==> src/rtl/tpu_host_seq.sv <==
// Bus initiator for the tpuv1 matmul unit: loads A and B rows, strobes start,
// waits a fixed compute time, then streams the C half-rows out over valid/ready.
module tpu_host_seq #(
  parameter int DIM      = 8,
  parameter int BITS_C   = 16,
  parameter int ADDRW    = 16,
  parameter int DATAW    = 64,
  parameter int WAIT_CYC = 32
) (
  input  logic             clk,
  input  logic             rst_n,
  input  logic             cmd_valid,
  output logic             cmd_ready,
  input  logic             ab_valid,
  output logic             ab_ready,
  input  logic [DATAW-1:0] ab_data,
  output logic             c_valid,
  input  logic             c_ready,
  output logic [DATAW-1:0] c_data,
  output logic [$clog2(DIM)-1:0] c_row,
  output logic             c_half,
  output logic             busy,
  output logic             done,
  output logic             tpu_r_w,
  output logic [ADDRW-1:0] tpu_addr,
  output logic [DATAW-1:0] tpu_wdata,
  input  logic [DATAW-1:0] tpu_rdata
);

  localparam int RW     = $clog2(DIM);
  localparam int WW     = $clog2(WAIT_CYC + 1);
  localparam int HALVES = (DIM * BITS_C) / DATAW;
  localparam int NBEATS = DIM * HALVES;

  localparam logic [RW-1:0] ROW_LAST  = RW'(DIM - 1);
  localparam logic [RW:0]   IDX_LAST  = (RW + 1)'(NBEATS - 1);
  localparam logic [WW-1:0] WAIT_LAST = WW'(WAIT_CYC - 1);

  localparam logic [ADDRW-1:0] A_BASE = ADDRW'(12'h100);
  localparam logic [ADDRW-1:0] B_BASE = ADDRW'(12'h200);
  localparam logic [ADDRW-1:0] C_BASE = ADDRW'(12'h300);
  localparam logic [ADDRW-1:0] S_ADDR = ADDRW'(12'h400);

  typedef enum logic [2:0] {IDLE, LOAD_A, LOAD_B, START, WAIT, READ_C} state_t;

  state_t          state;
  logic [RW-1:0]   row_cnt;
  logic [WW-1:0]   wait_cnt;
  logic [RW:0]     rd_idx;
  logic            rd_all;
  logic            rd_bus;
  logic            ab_fire;
  logic            c_fire;
  logic            issue;
  logic            last_beat;

  assign cmd_ready = (state == IDLE);
  assign ab_ready  = (state == LOAD_A) || (state == LOAD_B);
  assign busy      = (state != IDLE);
  assign ab_fire   = ab_valid && ab_ready;
  assign c_fire    = c_valid && c_ready;
  assign last_beat = c_fire && (c_row == ROW_LAST) && c_half;

  // A read may go out only if the output register will be empty when it lands.
  assign issue = (state == READ_C) && !rd_all && !rd_bus && (!c_valid || c_ready);

  always_ff @(posedge clk or negedge rst_n) begin
    if (!rst_n) begin
      state     <= IDLE;
      row_cnt   <= '0;
      wait_cnt  <= '0;
      rd_idx    <= '0;
      rd_all    <= 1'b0;
      rd_bus    <= 1'b0;
      c_valid   <= 1'b0;
      done      <= 1'b0;
      tpu_r_w   <= 1'b0;
      tpu_addr  <= '0;
      tpu_wdata <= '0;
    end else begin
      // The TPU decodes every cycle, so the bus falls back to idle unless driven.
      tpu_r_w   <= 1'b0;
      tpu_addr  <= '0;
      tpu_wdata <= '0;
      done      <= 1'b0;
      rd_bus    <= 1'b0;
      case (state)
        IDLE: begin
          if (cmd_valid) begin
            state    <= LOAD_A;
            row_cnt  <= '0;
            wait_cnt <= '0;
            rd_idx   <= '0;
            rd_all   <= 1'b0;
          end
        end
        LOAD_A, LOAD_B: begin
          if (ab_fire) begin
            tpu_r_w   <= 1'b1;
            tpu_addr  <= ((state == LOAD_A) ? A_BASE : B_BASE) | (ADDRW'(row_cnt) << 3);
            tpu_wdata <= ab_data;
            if (row_cnt == ROW_LAST) begin
              row_cnt <= '0;
              state   <= (state == LOAD_A) ? LOAD_B : START;
            end else begin
              row_cnt <= row_cnt + 1'b1;
            end
          end
        end
        START: begin
          tpu_r_w  <= 1'b1;
          tpu_addr <= S_ADDR;
          wait_cnt <= '0;
          state    <= WAIT;
        end
        WAIT: begin
          wait_cnt <= wait_cnt + 1'b1;
          if (wait_cnt == WAIT_LAST) state <= READ_C;
        end
        READ_C: begin
          if (rd_bus)      c_valid <= 1'b1;
          else if (c_fire) c_valid <= 1'b0;
          if (issue) begin
            tpu_addr <= C_BASE | (ADDRW'(rd_idx) << 3);
            rd_bus   <= 1'b1;
            rd_idx   <= rd_idx + 1'b1;
            if (rd_idx == IDX_LAST) rd_all <= 1'b1;
          end
          if (last_beat) done  <= 1'b1;
          if (done)      state <= IDLE;
        end
        default: state <= IDLE;
      endcase
    end
  end

  // Capture stage: row/half come straight from the read address on the bus.
  always_ff @(posedge clk) begin
    if (rd_bus) begin
      c_data <= tpu_rdata;
      c_row  <= tpu_addr[RW+3:4];
      c_half <= tpu_addr[3];
    end
  end

endmodule
==> config.mk <==
export PLATFORM = asap7
export DESIGN_NAME = tpu_host_seq
export DESIGN_NICKNAME = d
export VERILOG_FILES = /design/src/rtl/tpu_host_seq.sv
export SDC_FILE = /design/constraint.sdc
export NUM_CORES = 1
export LEC_CHECK = 0
export ABC_AREA = 1
export BUFFER_PORTS_ARGS = -buffer_cell BUFx4_ASAP7_75t_R
export CAP_MARGIN = 5
export CORE_ASPECT_RATIO = 1.2
export CORE_MARGIN = 1.2
export CORE_UTILIZATION = 53
export CORNER = BC
export DETAILED_ROUTE_END_ITERATION = 8
export GPL_TIMING_DRIVEN = 0
export PLACE_DENSITY = 0.85
export SLEW_MARGIN = 5
export SYNTH_ARGS = -nofsm -noshare
export SYNTH_HDL_FRONTEND = slang
export SYNTH_SLANG_ARGS = --single-unit
export TNS_END_PERCENT = 10
==> constraint.sdc <==
# times in ps, capacitances in fF
create_clock -name clk -period 350 [get_ports clk]
set_input_delay 70 -clock clk [delete_from_list [all_inputs] [get_ports clk]]
set_output_delay 70 -clock clk [all_outputs]
set_load 5 [all_outputs]
# Word-level counts from Yosys, hierarchy flattened
# Index checks and enable logic that the tools add are counted.
# W data, S select, Z words.
[totals]
regBits = 169
latchBits = 0
ram_bits = 0
rom_bits = 0
in_bits = 133
output_inout_bits = 154
n_memories = 0
[op_classes]
addsub = 3
n_mul = 0
div = 0
order_cmp = 0
eq_ne = 16
n_shift = 0
mux = 34
bitwise_logic = 1
n_reduce_logical = 25
[ops]
columns = ["op", "count"]
rows = [
  ["$mux W64", 2],
  ["$pmux W11 S3", 1],
  ["$mux W10", 3],
  ["$mux W3", 8],
  ["$pmux W6 S3", 1],
  ["$pmux W3 S5", 1],
  ["$eq A3 B3 Y1 const B", 4],
  ["$ne A2 B2 Y1 const B", 6],
  ["$mux W1", 11],
  ["$or A10 B6 Y10", 1],
  ["$mux W4", 2],
  ["$pmux W4 S2", 1],
  ["$logic_and A1 B1 Y1", 7],
  ["$add A6 B1 Y6 const B", 1],
  ["$eq A3 B2 Y1 const B", 2],
  ["$eq A6 B5 Y1 const B", 1],
  ["$mux W6", 1],
  ["$pmux W3 S2", 1],
  ["$reduce_and A3 Y1", 2],
  ["$reduce_bool A2 Y1", 3],
  ["$reduce_bool A3 Y1", 2],
  ["$reduce_and A5 Y1", 1],
  ["$add A4 B1 Y4 const B", 1],
  ["$eq A4 B4 Y1 const B", 1],
  ["other kinds (10)", 15],
]

# Logic depth before layout (Yosys ltp)
# Gate-level depths: netlist (run 1).
[logic_depth]
ltp_word = 6
ltp_mapped = 9
ltp_nobuf = 8

# Least setup slack after synthesis (run 1)
# Ideal clock, no wire load.
[synth_path]
kind = "reg-to-output"
startpoint = "reg state[0]"
endpoint = "out ab_ready"
t_arrival_ps = 151.1
required_ps = 280.0
slack_ps = 128.9
path_stages_with_launch = 6
path_buffers = 2
cell_sequence = "DFFASRHQNx1 -> NAND2x2 -> INVx2 -> NOR2x2 -> BUFx12f -> BUFx12f"
[synth_between]
elab_chain_len = 2
elab_cells_between_ends = 3
cone_classes = "2 x eq/ne; 1 x reduce/logical"
[synth_rtl]
columns = ["item", "line_no", "rtl"]
rows = [
  ["start, declared", "46", "state_t state;"],
  ["start signal, assigned", "104", "state <= (state == LOAD_A) ? LOAD_B : START;"],
  ["$eq A3 B1 Y1 / $eq A3 B2 Y1 (equally long branches)", "58", "assign ab_ready = (state == LOAD_A) || (state == LOAD_B);"],
  ["$logic_or A1 B1 Y1 (*)", "58", ""],
  ["end, declared", "15", "output logic ab_ready,"],
]
# Mark *: on every way between the ends. The rest lies on a longest branch, timed or not.

# Worst setup path after layout (run 1)
# Same ends and word-level chain as after synthesis.

==> metrics.yaml, run 1 <==
routing:
  vias_per_cell: 5.849
  dr.pass1.iters: 4
  postRouteWirelength_um: 2216
  vias: 6902
  drc: 0
  drtIter0Drc: 140
  post_drt_wl_per_cell_um: 1.878
  ant_nets: 0
grt:
  grt_pass1_vias: 6900
  grt_max_degree: 93
  grt_pass1_wl_um: 3463
  grt.total_usage: 0.1067
  grt_overflow: 0
synth:
  synth.distinct_cells: 34
  yosys.area.top_type_share: 0.3508
  yosys.area.top_type: "DFFASRHQNx1"
  yosys_warnings: 1
  yosysSeqAreaShare: 0.5503
  synth_area_leaders: "DFFASRHQNx1 35%, DFFHQNx1 20%, AND3x4 8.0%"
  syn_area_um2: 99.41
  avgSynthCellArea_um2: 0.1499
  syn_inst: 663
  synth_flop_cell: "DFFASRHQNx1"
  synthArstFlopShare: 0.5750
  synth.ff_latch_count: 160
floorplan:
  initial_utilization: 0.5390
  die_x_um: 14.90
  io_pins: 287
  core_um2: 184.4
  die_height_um: 17.40
  fp.dieArea_um2: 259.3
  std_cell_rows: 55
cells_and_area:
  layout_common_cells: "278 x BUFx4, 163 x INVx1, 92 x DFFASRHQNx1, 92 x TIEHIx1, 77 x NAND2x1"
  drive_above_1_share: 0.4458
  area.growth.synth_to_final_pct: 41.24
  final_nets: 1191
  diodes: 0
  layout_commonest_cell: "BUFx4"
cts:
  htree_num_levels: 4
  cts_setup_buffers: 0
  cts-root-buf: "BUFx4"
  clock-sinks: 160
  cts_buffers: 17
  ctsHoldBuffers: 0
  clock_path_buffers: 2
  cts-resized-gates: 0
  clk_pin_slew_ps: 14
  cts_tree: "built"
  insertion_delay_ps: 63
timing:
  finalHoldViolCount: 0
  tns_ps: 0
  whs_ps: 18.28
  finalSetupViolCount: 0
  finalCritPeriodShare: 0.9180
  drv_slew: 0
  min_period_ps: 321.3
  skew_ps: 5.066
  max_freq_mhz: 3112
  rsz0062_at_grt: "false"
  slew_headroom: 0.3052
  worst_pin_slew_ps: 222.3
power:
  ir_drop_v: 0.006093
  combPwrFrac: 0.509
  power.share.switching: 0.3811
  power_switching_w: 0.001381
  leakage_nw: 76.86
  p_int_w: 0.002242
  p_per_area_mw_per_mm2: 25800
  clockPowerShare: 0.171
  pwr-share-seq: 0.319
hold_path:
  min_path_type: "in -> reg"
  min_delay_path_depth: 2
  min_from: "c_ready"
  holdPathEnd: "c_valid$_DFFE_PN0P_"
critical_path:
  r2r_start: "state[0]$_DFFE_PN0P_"
  cp_slowest_cell: "DFFASRHQNx1"
  crit_chain: "NAND2x2 > INVx2 > NOR2x2 > BUFx12f > BUFx12f > BUFx4"
  critPathMaxFanout: 10
  crit_arrival_ps: 251
  max_stage_delay_ps: 65
  critPathBufInv: 4
  critical_path_cell_count: 6
  worst-r2r-cell-count: 6
  criticalPathCategory: "reg -> out"
  crit-reg2reg-capture: "tpu_wdata[25]$_DFF_PN0_"
  crit_path_end_kind: "primary output"
  r2r_slack_ps: 148
  cpMostUsedCell: "BUFx12f"
  cp.required_ps: 280
  start_kind: "register"
  path_delay_family: "buffers and inverters"
placement:
  hpwl_um: 1825
  io_buffers: 277
  gp_congestion: 0.5875
flow_run:
  maxCapViolCount: 0
status:
  status: "finished clean"
==> worst max-delay path by stage <==
| stage | start | end |
|---|---|---|
| 2_1_floorplan | state[0]$_DFFE_PN0P_ | ab_ready |
| 6_report | state[0]$_DFFE_PN0P_ | ab_ready |
| 3_3_place_gp | state[0]$_DFFE_PN0P_ | ab_ready |
| 3_5_place_dp | state[0]$_DFFE_PN0P_ | ab_ready |
| 4_1_cts | state[0]$_DFFE_PN0P_ | ab_ready |
| 5_1_grt | state[0]$_DFFE_PN0P_ | ab_ready |
==> cell usage after synthesis (5+ instances only) <==
master / instances
AO21x1: 15
BUFx12f: 5
NAND2x1: 77
INVx1: 163
AND3x1: 27
DFFASRHQNx1: 92
NAND2x2: 6
NOR2x1: 20
OA21x2: 68
AO22x1: 6
AOI21x1: 6
BUFx2: 33
OAI21x1: 6
DFFHQNx1: 68
AND3x4: 39
==> cell type report <==
type	count	area (um2)
buffer	40	3.951
tap	110	3.208
clock inverter	12	1.268
clock buffer	19	3.922
sequential	160	54.70
tie	101	4.418
multi-input combinational	293	33.18
inverter	168	7.480
timing repair buffer	277	28.27
fill	865	44.03
==> sequential cells by signal, indices dropped and copies added, names as in the netlist <==
name / flops
wait_cnt: 6
c_half: 1
c_valid: 1
c_row: 3
row_cnt: 3
rd_idx: 4
rd_all: 1
rd_bus: 1
tpu_r_w: 1
tpu_addr: 7
done: 1
state: 3
tpu_wdata: 64
c_data: 64
==> through the flow <==
step                      worst slack, ps  cells  area (um2)    util  power [W]
after CTS                           29.97   1180       140.4  0.7613   0.003645
after detailed placement            99.69   1149       135.2  0.7331   0.003030
after global placement              98.35   1149       135.2  0.7331   0.003016
after floorplan                     128.9    762       103.7       -   0.002458
after global routing                20.11   1180       140.4  0.7613   0.003734
final                               28.71   1180       140.4  0.7613   0.003623
==> metal layers <==
layer	routed length [um]	track usage
M3	992	0.2014
M4	358	0.07370
M2	689	0.1980
M6	0	0
M7	17	0.007028
M5	158	0.05249
==> power by group through the flow <==
stage	Sequential [W]	Combinational (W)	Clock, W
6_report	0.00116	0.00185	0.000620
5_1_grt	0.00117	0.00191	0.000648
4_1_cts	0.00116	0.00186	0.000626
3_5_place_dp	0.00118	0.00185	0
3_3_place_gp	0.00117	0.00184	0
2_1_floorplan	0.00116	0.00130	0
==> logic make-up (layout without fill, tap and decap cells) <==
kind of cell,count (synthesis),in the layout,synth area share
and+or+nand+nor,186,186,0.2194
DFF,160,160,0.5503
xor gates and xnor gates,4,4,0.006454
other,2,101,0.0008800
buffers and inverters,208,516,0.1150
AOI/OAI and AO/OA,103,103,0.1079
(Power assumes the default switching activity.)
==> run 2: changes to the inputs <==
ABC_AREA = default   (was 1)
CORE_UTILIZATION = 54   (was 53)
PLACE_DENSITY = 0.87   (was 0.85)
SKIP_LAST_GASP = 1   (was default)
==> run 2 against run 1 <==
First-iteration DRC count rose by 15%. Non-clock buffer count rose by 4. Clock power grew 4.2%. Sequential power decreased by 8%. Critical path type unchanged. Clock skew down 0.92 ps. Sequential cell count unchanged. Highest routed layer is now M5.
==> metrics.yaml, run 2 <==
cts:
  clk_pin_slew_ps: 14  # about the same
  htree_num_levels: 4  # unchanged
  clock_path_buffers: 2  # unchanged
  insertion_delay_ps: 62  # about the same
  cts-root-buf: "BUFx4"
  cts_setup_buffers: 0  # unchanged
  cts_buffers: 17  # unchanged
  clock-sinks: 160  # unchanged
  cts-resized-gates: 0  # unchanged
  cts_tree: "built"
  ctsHoldBuffers: 0  # unchanged
critical_path:
  cp.required_ps: 280  # about the same
  criticalPathCategory: "reg -> out"
  r2r_slack_ps: 163  # +15 ps
  crit_path_end_kind: "primary output"
  crit_arrival_ps: 235  # -16 ps
  start_kind: "register"
  critPathMaxFanout: 10  # unchanged
routing:
  m4_length_um: 286  # -20%
  dr.pass1.iters: 4  # unchanged
  vias: 6918  # +0.23%
  post_drt_wl_per_cell_um: 1.913  # +1.8%
  postRouteWirelength_um: 2232  # +0.72%
  wl_m2_um: 675  # -2.0%
  vias_per_cell: 5.928  # +1.3%
  drc: 0  # unchanged
  wl_m3_um: 1059  # +6.8%
  ant_nets: 0  # unchanged
  drtIter0Drc: 161  # +15%
timing:
  worst_pin_slew_ps: 197.5  # -24.86 ps
  finalCritPeriodShare: 0.8712  # -0.04674
  drv_slew: 0  # unchanged
  finalSetupViolCount: 0  # unchanged
  fin_ws_ps: 45.07  # +16.36 ps
  min_period_ps: 304.9  # -16.36 ps
  tns_ps: 0  # unchanged
  rsz0062_at_grt: "false"
  max_freq_mhz: 3279  # +5.4%
  skew_ps: 4.148  # -0.9173 ps
  finalHoldViolCount: 0  # unchanged
  slew_headroom: 0.3829  # +0.07768
synth:
  syn_area_um2: 92.29  # -7.2%
  yosys.area.top_type: "DFFASRHQNx1"
  syn_inst: 655  # -1.2%
  synth.distinct_cells: 32  # -5.9%
  yosys.area.top_type_share: 0.3779  # +0.02705
  synth_area_leaders: "DFFASRHQNx1 38%, DFFHQNx1 21%, INVx1 7.5%"
  yosysSeqAreaShare: 0.5927  # +0.04243
  synthArstFlopShare: 0.5750  # unchanged
  yosys_warnings: 1  # unchanged
  netlist_top_cells_count: "158 x INVx1, 92 x DFFASRHQNx1, 76 x AO21x1"
  synth_most_common_cell: "INVx1"
  synth.ff_latch_count: 160  # unchanged
  synth_flop_cell: "DFFASRHQNx1"
  avgSynthCellArea_um2: 0.1409  # -6.0%
power:
  p_int_w: 0.002192  # -2.2%
  pwr-share-seq: 0.307  # -0.012
  p_per_area_mw_per_mm2: 26150  # +1.3%
  power.share.switching: 0.3716  # -0.009465
  ir_drop_v: 0.007416  # +22%
  power_switching_w: 0.001296  # -6.1%
  clockPowerShare: 0.185  # +0.014
  combPwrFrac: 0.508  # about the same
  leakage_nw: 73.69  # -4.1%
cells_and_area:
  area.growth.synth_to_final_pct: 44.53
  final_nets: 1183  # -0.67%
  n_fill_cell: 777  # -10%
  drive_above_1_share: 0.4224  # -0.02340
  reg_top3: "c_data (64), tpu_wdata (64), tpu_addr (7)"
  layout_commonest_cell: "BUFx4"
  diodes: 0  # unchanged
  layout_common_cells: "278 x BUFx4, 158 x INVx1, 92 x DFFASRHQNx1, 92 x TIEHIx1, 76 x AO21x1"
floorplan:
  fp.dieArea_um2: 239.7  # -7.6%
  core_um2: 166.8  # -9.6%
  io_pins: 287  # unchanged
  initial_utilization: 0.5533  # +0.01435
  std_cell_rows: 52  # -5.5%
  die_height_um: 16.72  # -3.9%
  die_x_um: 14.33  # -3.8%
grt:
  grt.total_usage: 0.1137  # +0.007011
  grt_max_degree: 93  # unchanged
  grt_overflow: 0  # unchanged
  grt_pass1_vias: 6573  # -4.7%
  grt_pass1_wl_um: 3443  # -0.58%
hold_path:
  min_path_type: "in -> reg"
placement:
  pre_cts_ws_ps: 114.7  # +15.00 ps
  gp_congestion: 0.5612  # -4.5%
  hpwl_um: 1772  # -2.9%
  io_buffers: 277  # unchanged
flow_run:
  maxCapViolCount: 0  # unchanged
status:
  status: "finished clean"
-- run 2: cell count changes in the layout (fill, tap and decap cells not counted), moves of 6 or more --
cell     before  now
AND2x2        2   70
NAND2x1      77    9
AO21x1       15   76
OA21x2       68   14
AND3x1       27   71
AND3x4       39    0
NOR2x1       20    8
AO22x1        6    0
-- run 2: path summary, 6_finish.rpt --
path,from,to,depth (start not counted)
worst max-delay path,state[1]$_DFFE_PN0P_,ab_ready,6
min in group asynchronous,rst_n,tpu_wdata[24]$_DFF_PN0_,1
worst max register to register,state[0]$_DFFE_PN0P_,row_cnt[1]$_DFFE_PN0P_,6
worst min-delay path,ab_data[24],tpu_wdata[24]$_DFF_PN0_,2
max in group asynchronous,rst_n,tpu_wdata[41]$_DFF_PN0_,1
worst min register to register,rd_all$_DFFE_PN0P_,rd_all$_DFFE_PN0P_,1
-- run 2: worst max-delay path, cell delays in order, from the launching register on --
cell,delay (ps)
DFFASRHQNx1,46
BUFx6f,19
XOR2x2,25
AND2x4,20
BUFx6f,19
BUFx12f,15
BUFx4,22
-- run 2: power by group through the flow --
| stage | registers, W | logic, W | clock network [W] |
|---|---|---|---|
| 2_1_floorplan | 0.00108 | 0.00123 | 0 |
| 6_report | 0.00107 | 0.00177 | 0.000646 |
| 3_3_place_gp | 0.00109 | 0.00176 | 0 |
| 4_1_cts | 0.00107 | 0.00178 | 0.000648 |
| 3_5_place_dp | 0.00109 | 0.00177 | 0 |
| 5_1_grt | 0.00108 | 0.00184 | 0.000669 |
-- run 2: layer usage --
layer  up-vias  share of wire  global-route usage
M1        2673              -                   -
M2        3522           0.30              0.2212
M3         531           0.47              0.2222
M4         192           0.13             0.05515
M5           0          0.094             0.06481
M6           0              0                   0
M7           -              0                   0
-- run 2: stage by stage --
step	cells	total power (W)	cell area [um2]	utilization	hold slack [ps]
after floorplan	754	0.002308	96.62	-	39.51
after global placement	1135	0.002843	127.9	0.7670	40.84
after CTS	1167	0.003499	133.4	0.7997	20.82
after global routing	1167	0.003588	133.4	0.7997	17.64
after detailed placement	1135	0.002861	127.9	0.7670	41.21
final	1167	0.003488	133.4	0.7997	21.32
-- run 2: final cells by class --
class / instances / area, um2 / share of cell area
timing repair buffer: 277 / 28.27 / 0.2119
clock buffer: 20 / 4.155 / 0.03115
inverter: 158 / 6.911 / 0.05181
clock inverter: 12 / 1.312 / 0.009837
tie: 101 / 4.418 / 0.03312
tap: 104 / 3.033 / 0.02273
multi-input combinational: 291 / 26.87 / 0.2014
buffer: 44 / 3.718 / 0.02787
sequential: 160 / 54.70 / 0.4101
-- run 2: cell families (layout without fill, tap and decap cells) --
group                     Yosys count  after routing  synth area share
and+or+nand+nor                   180            180            0.1741
other                               2            101         0.0009479
xor gates and xnor gates            3              3          0.005529
buffers and inverters             202            511            0.1152
DFF                               160            160            0.5927
AOI/OAI and AO/OA                 108            108            0.1115
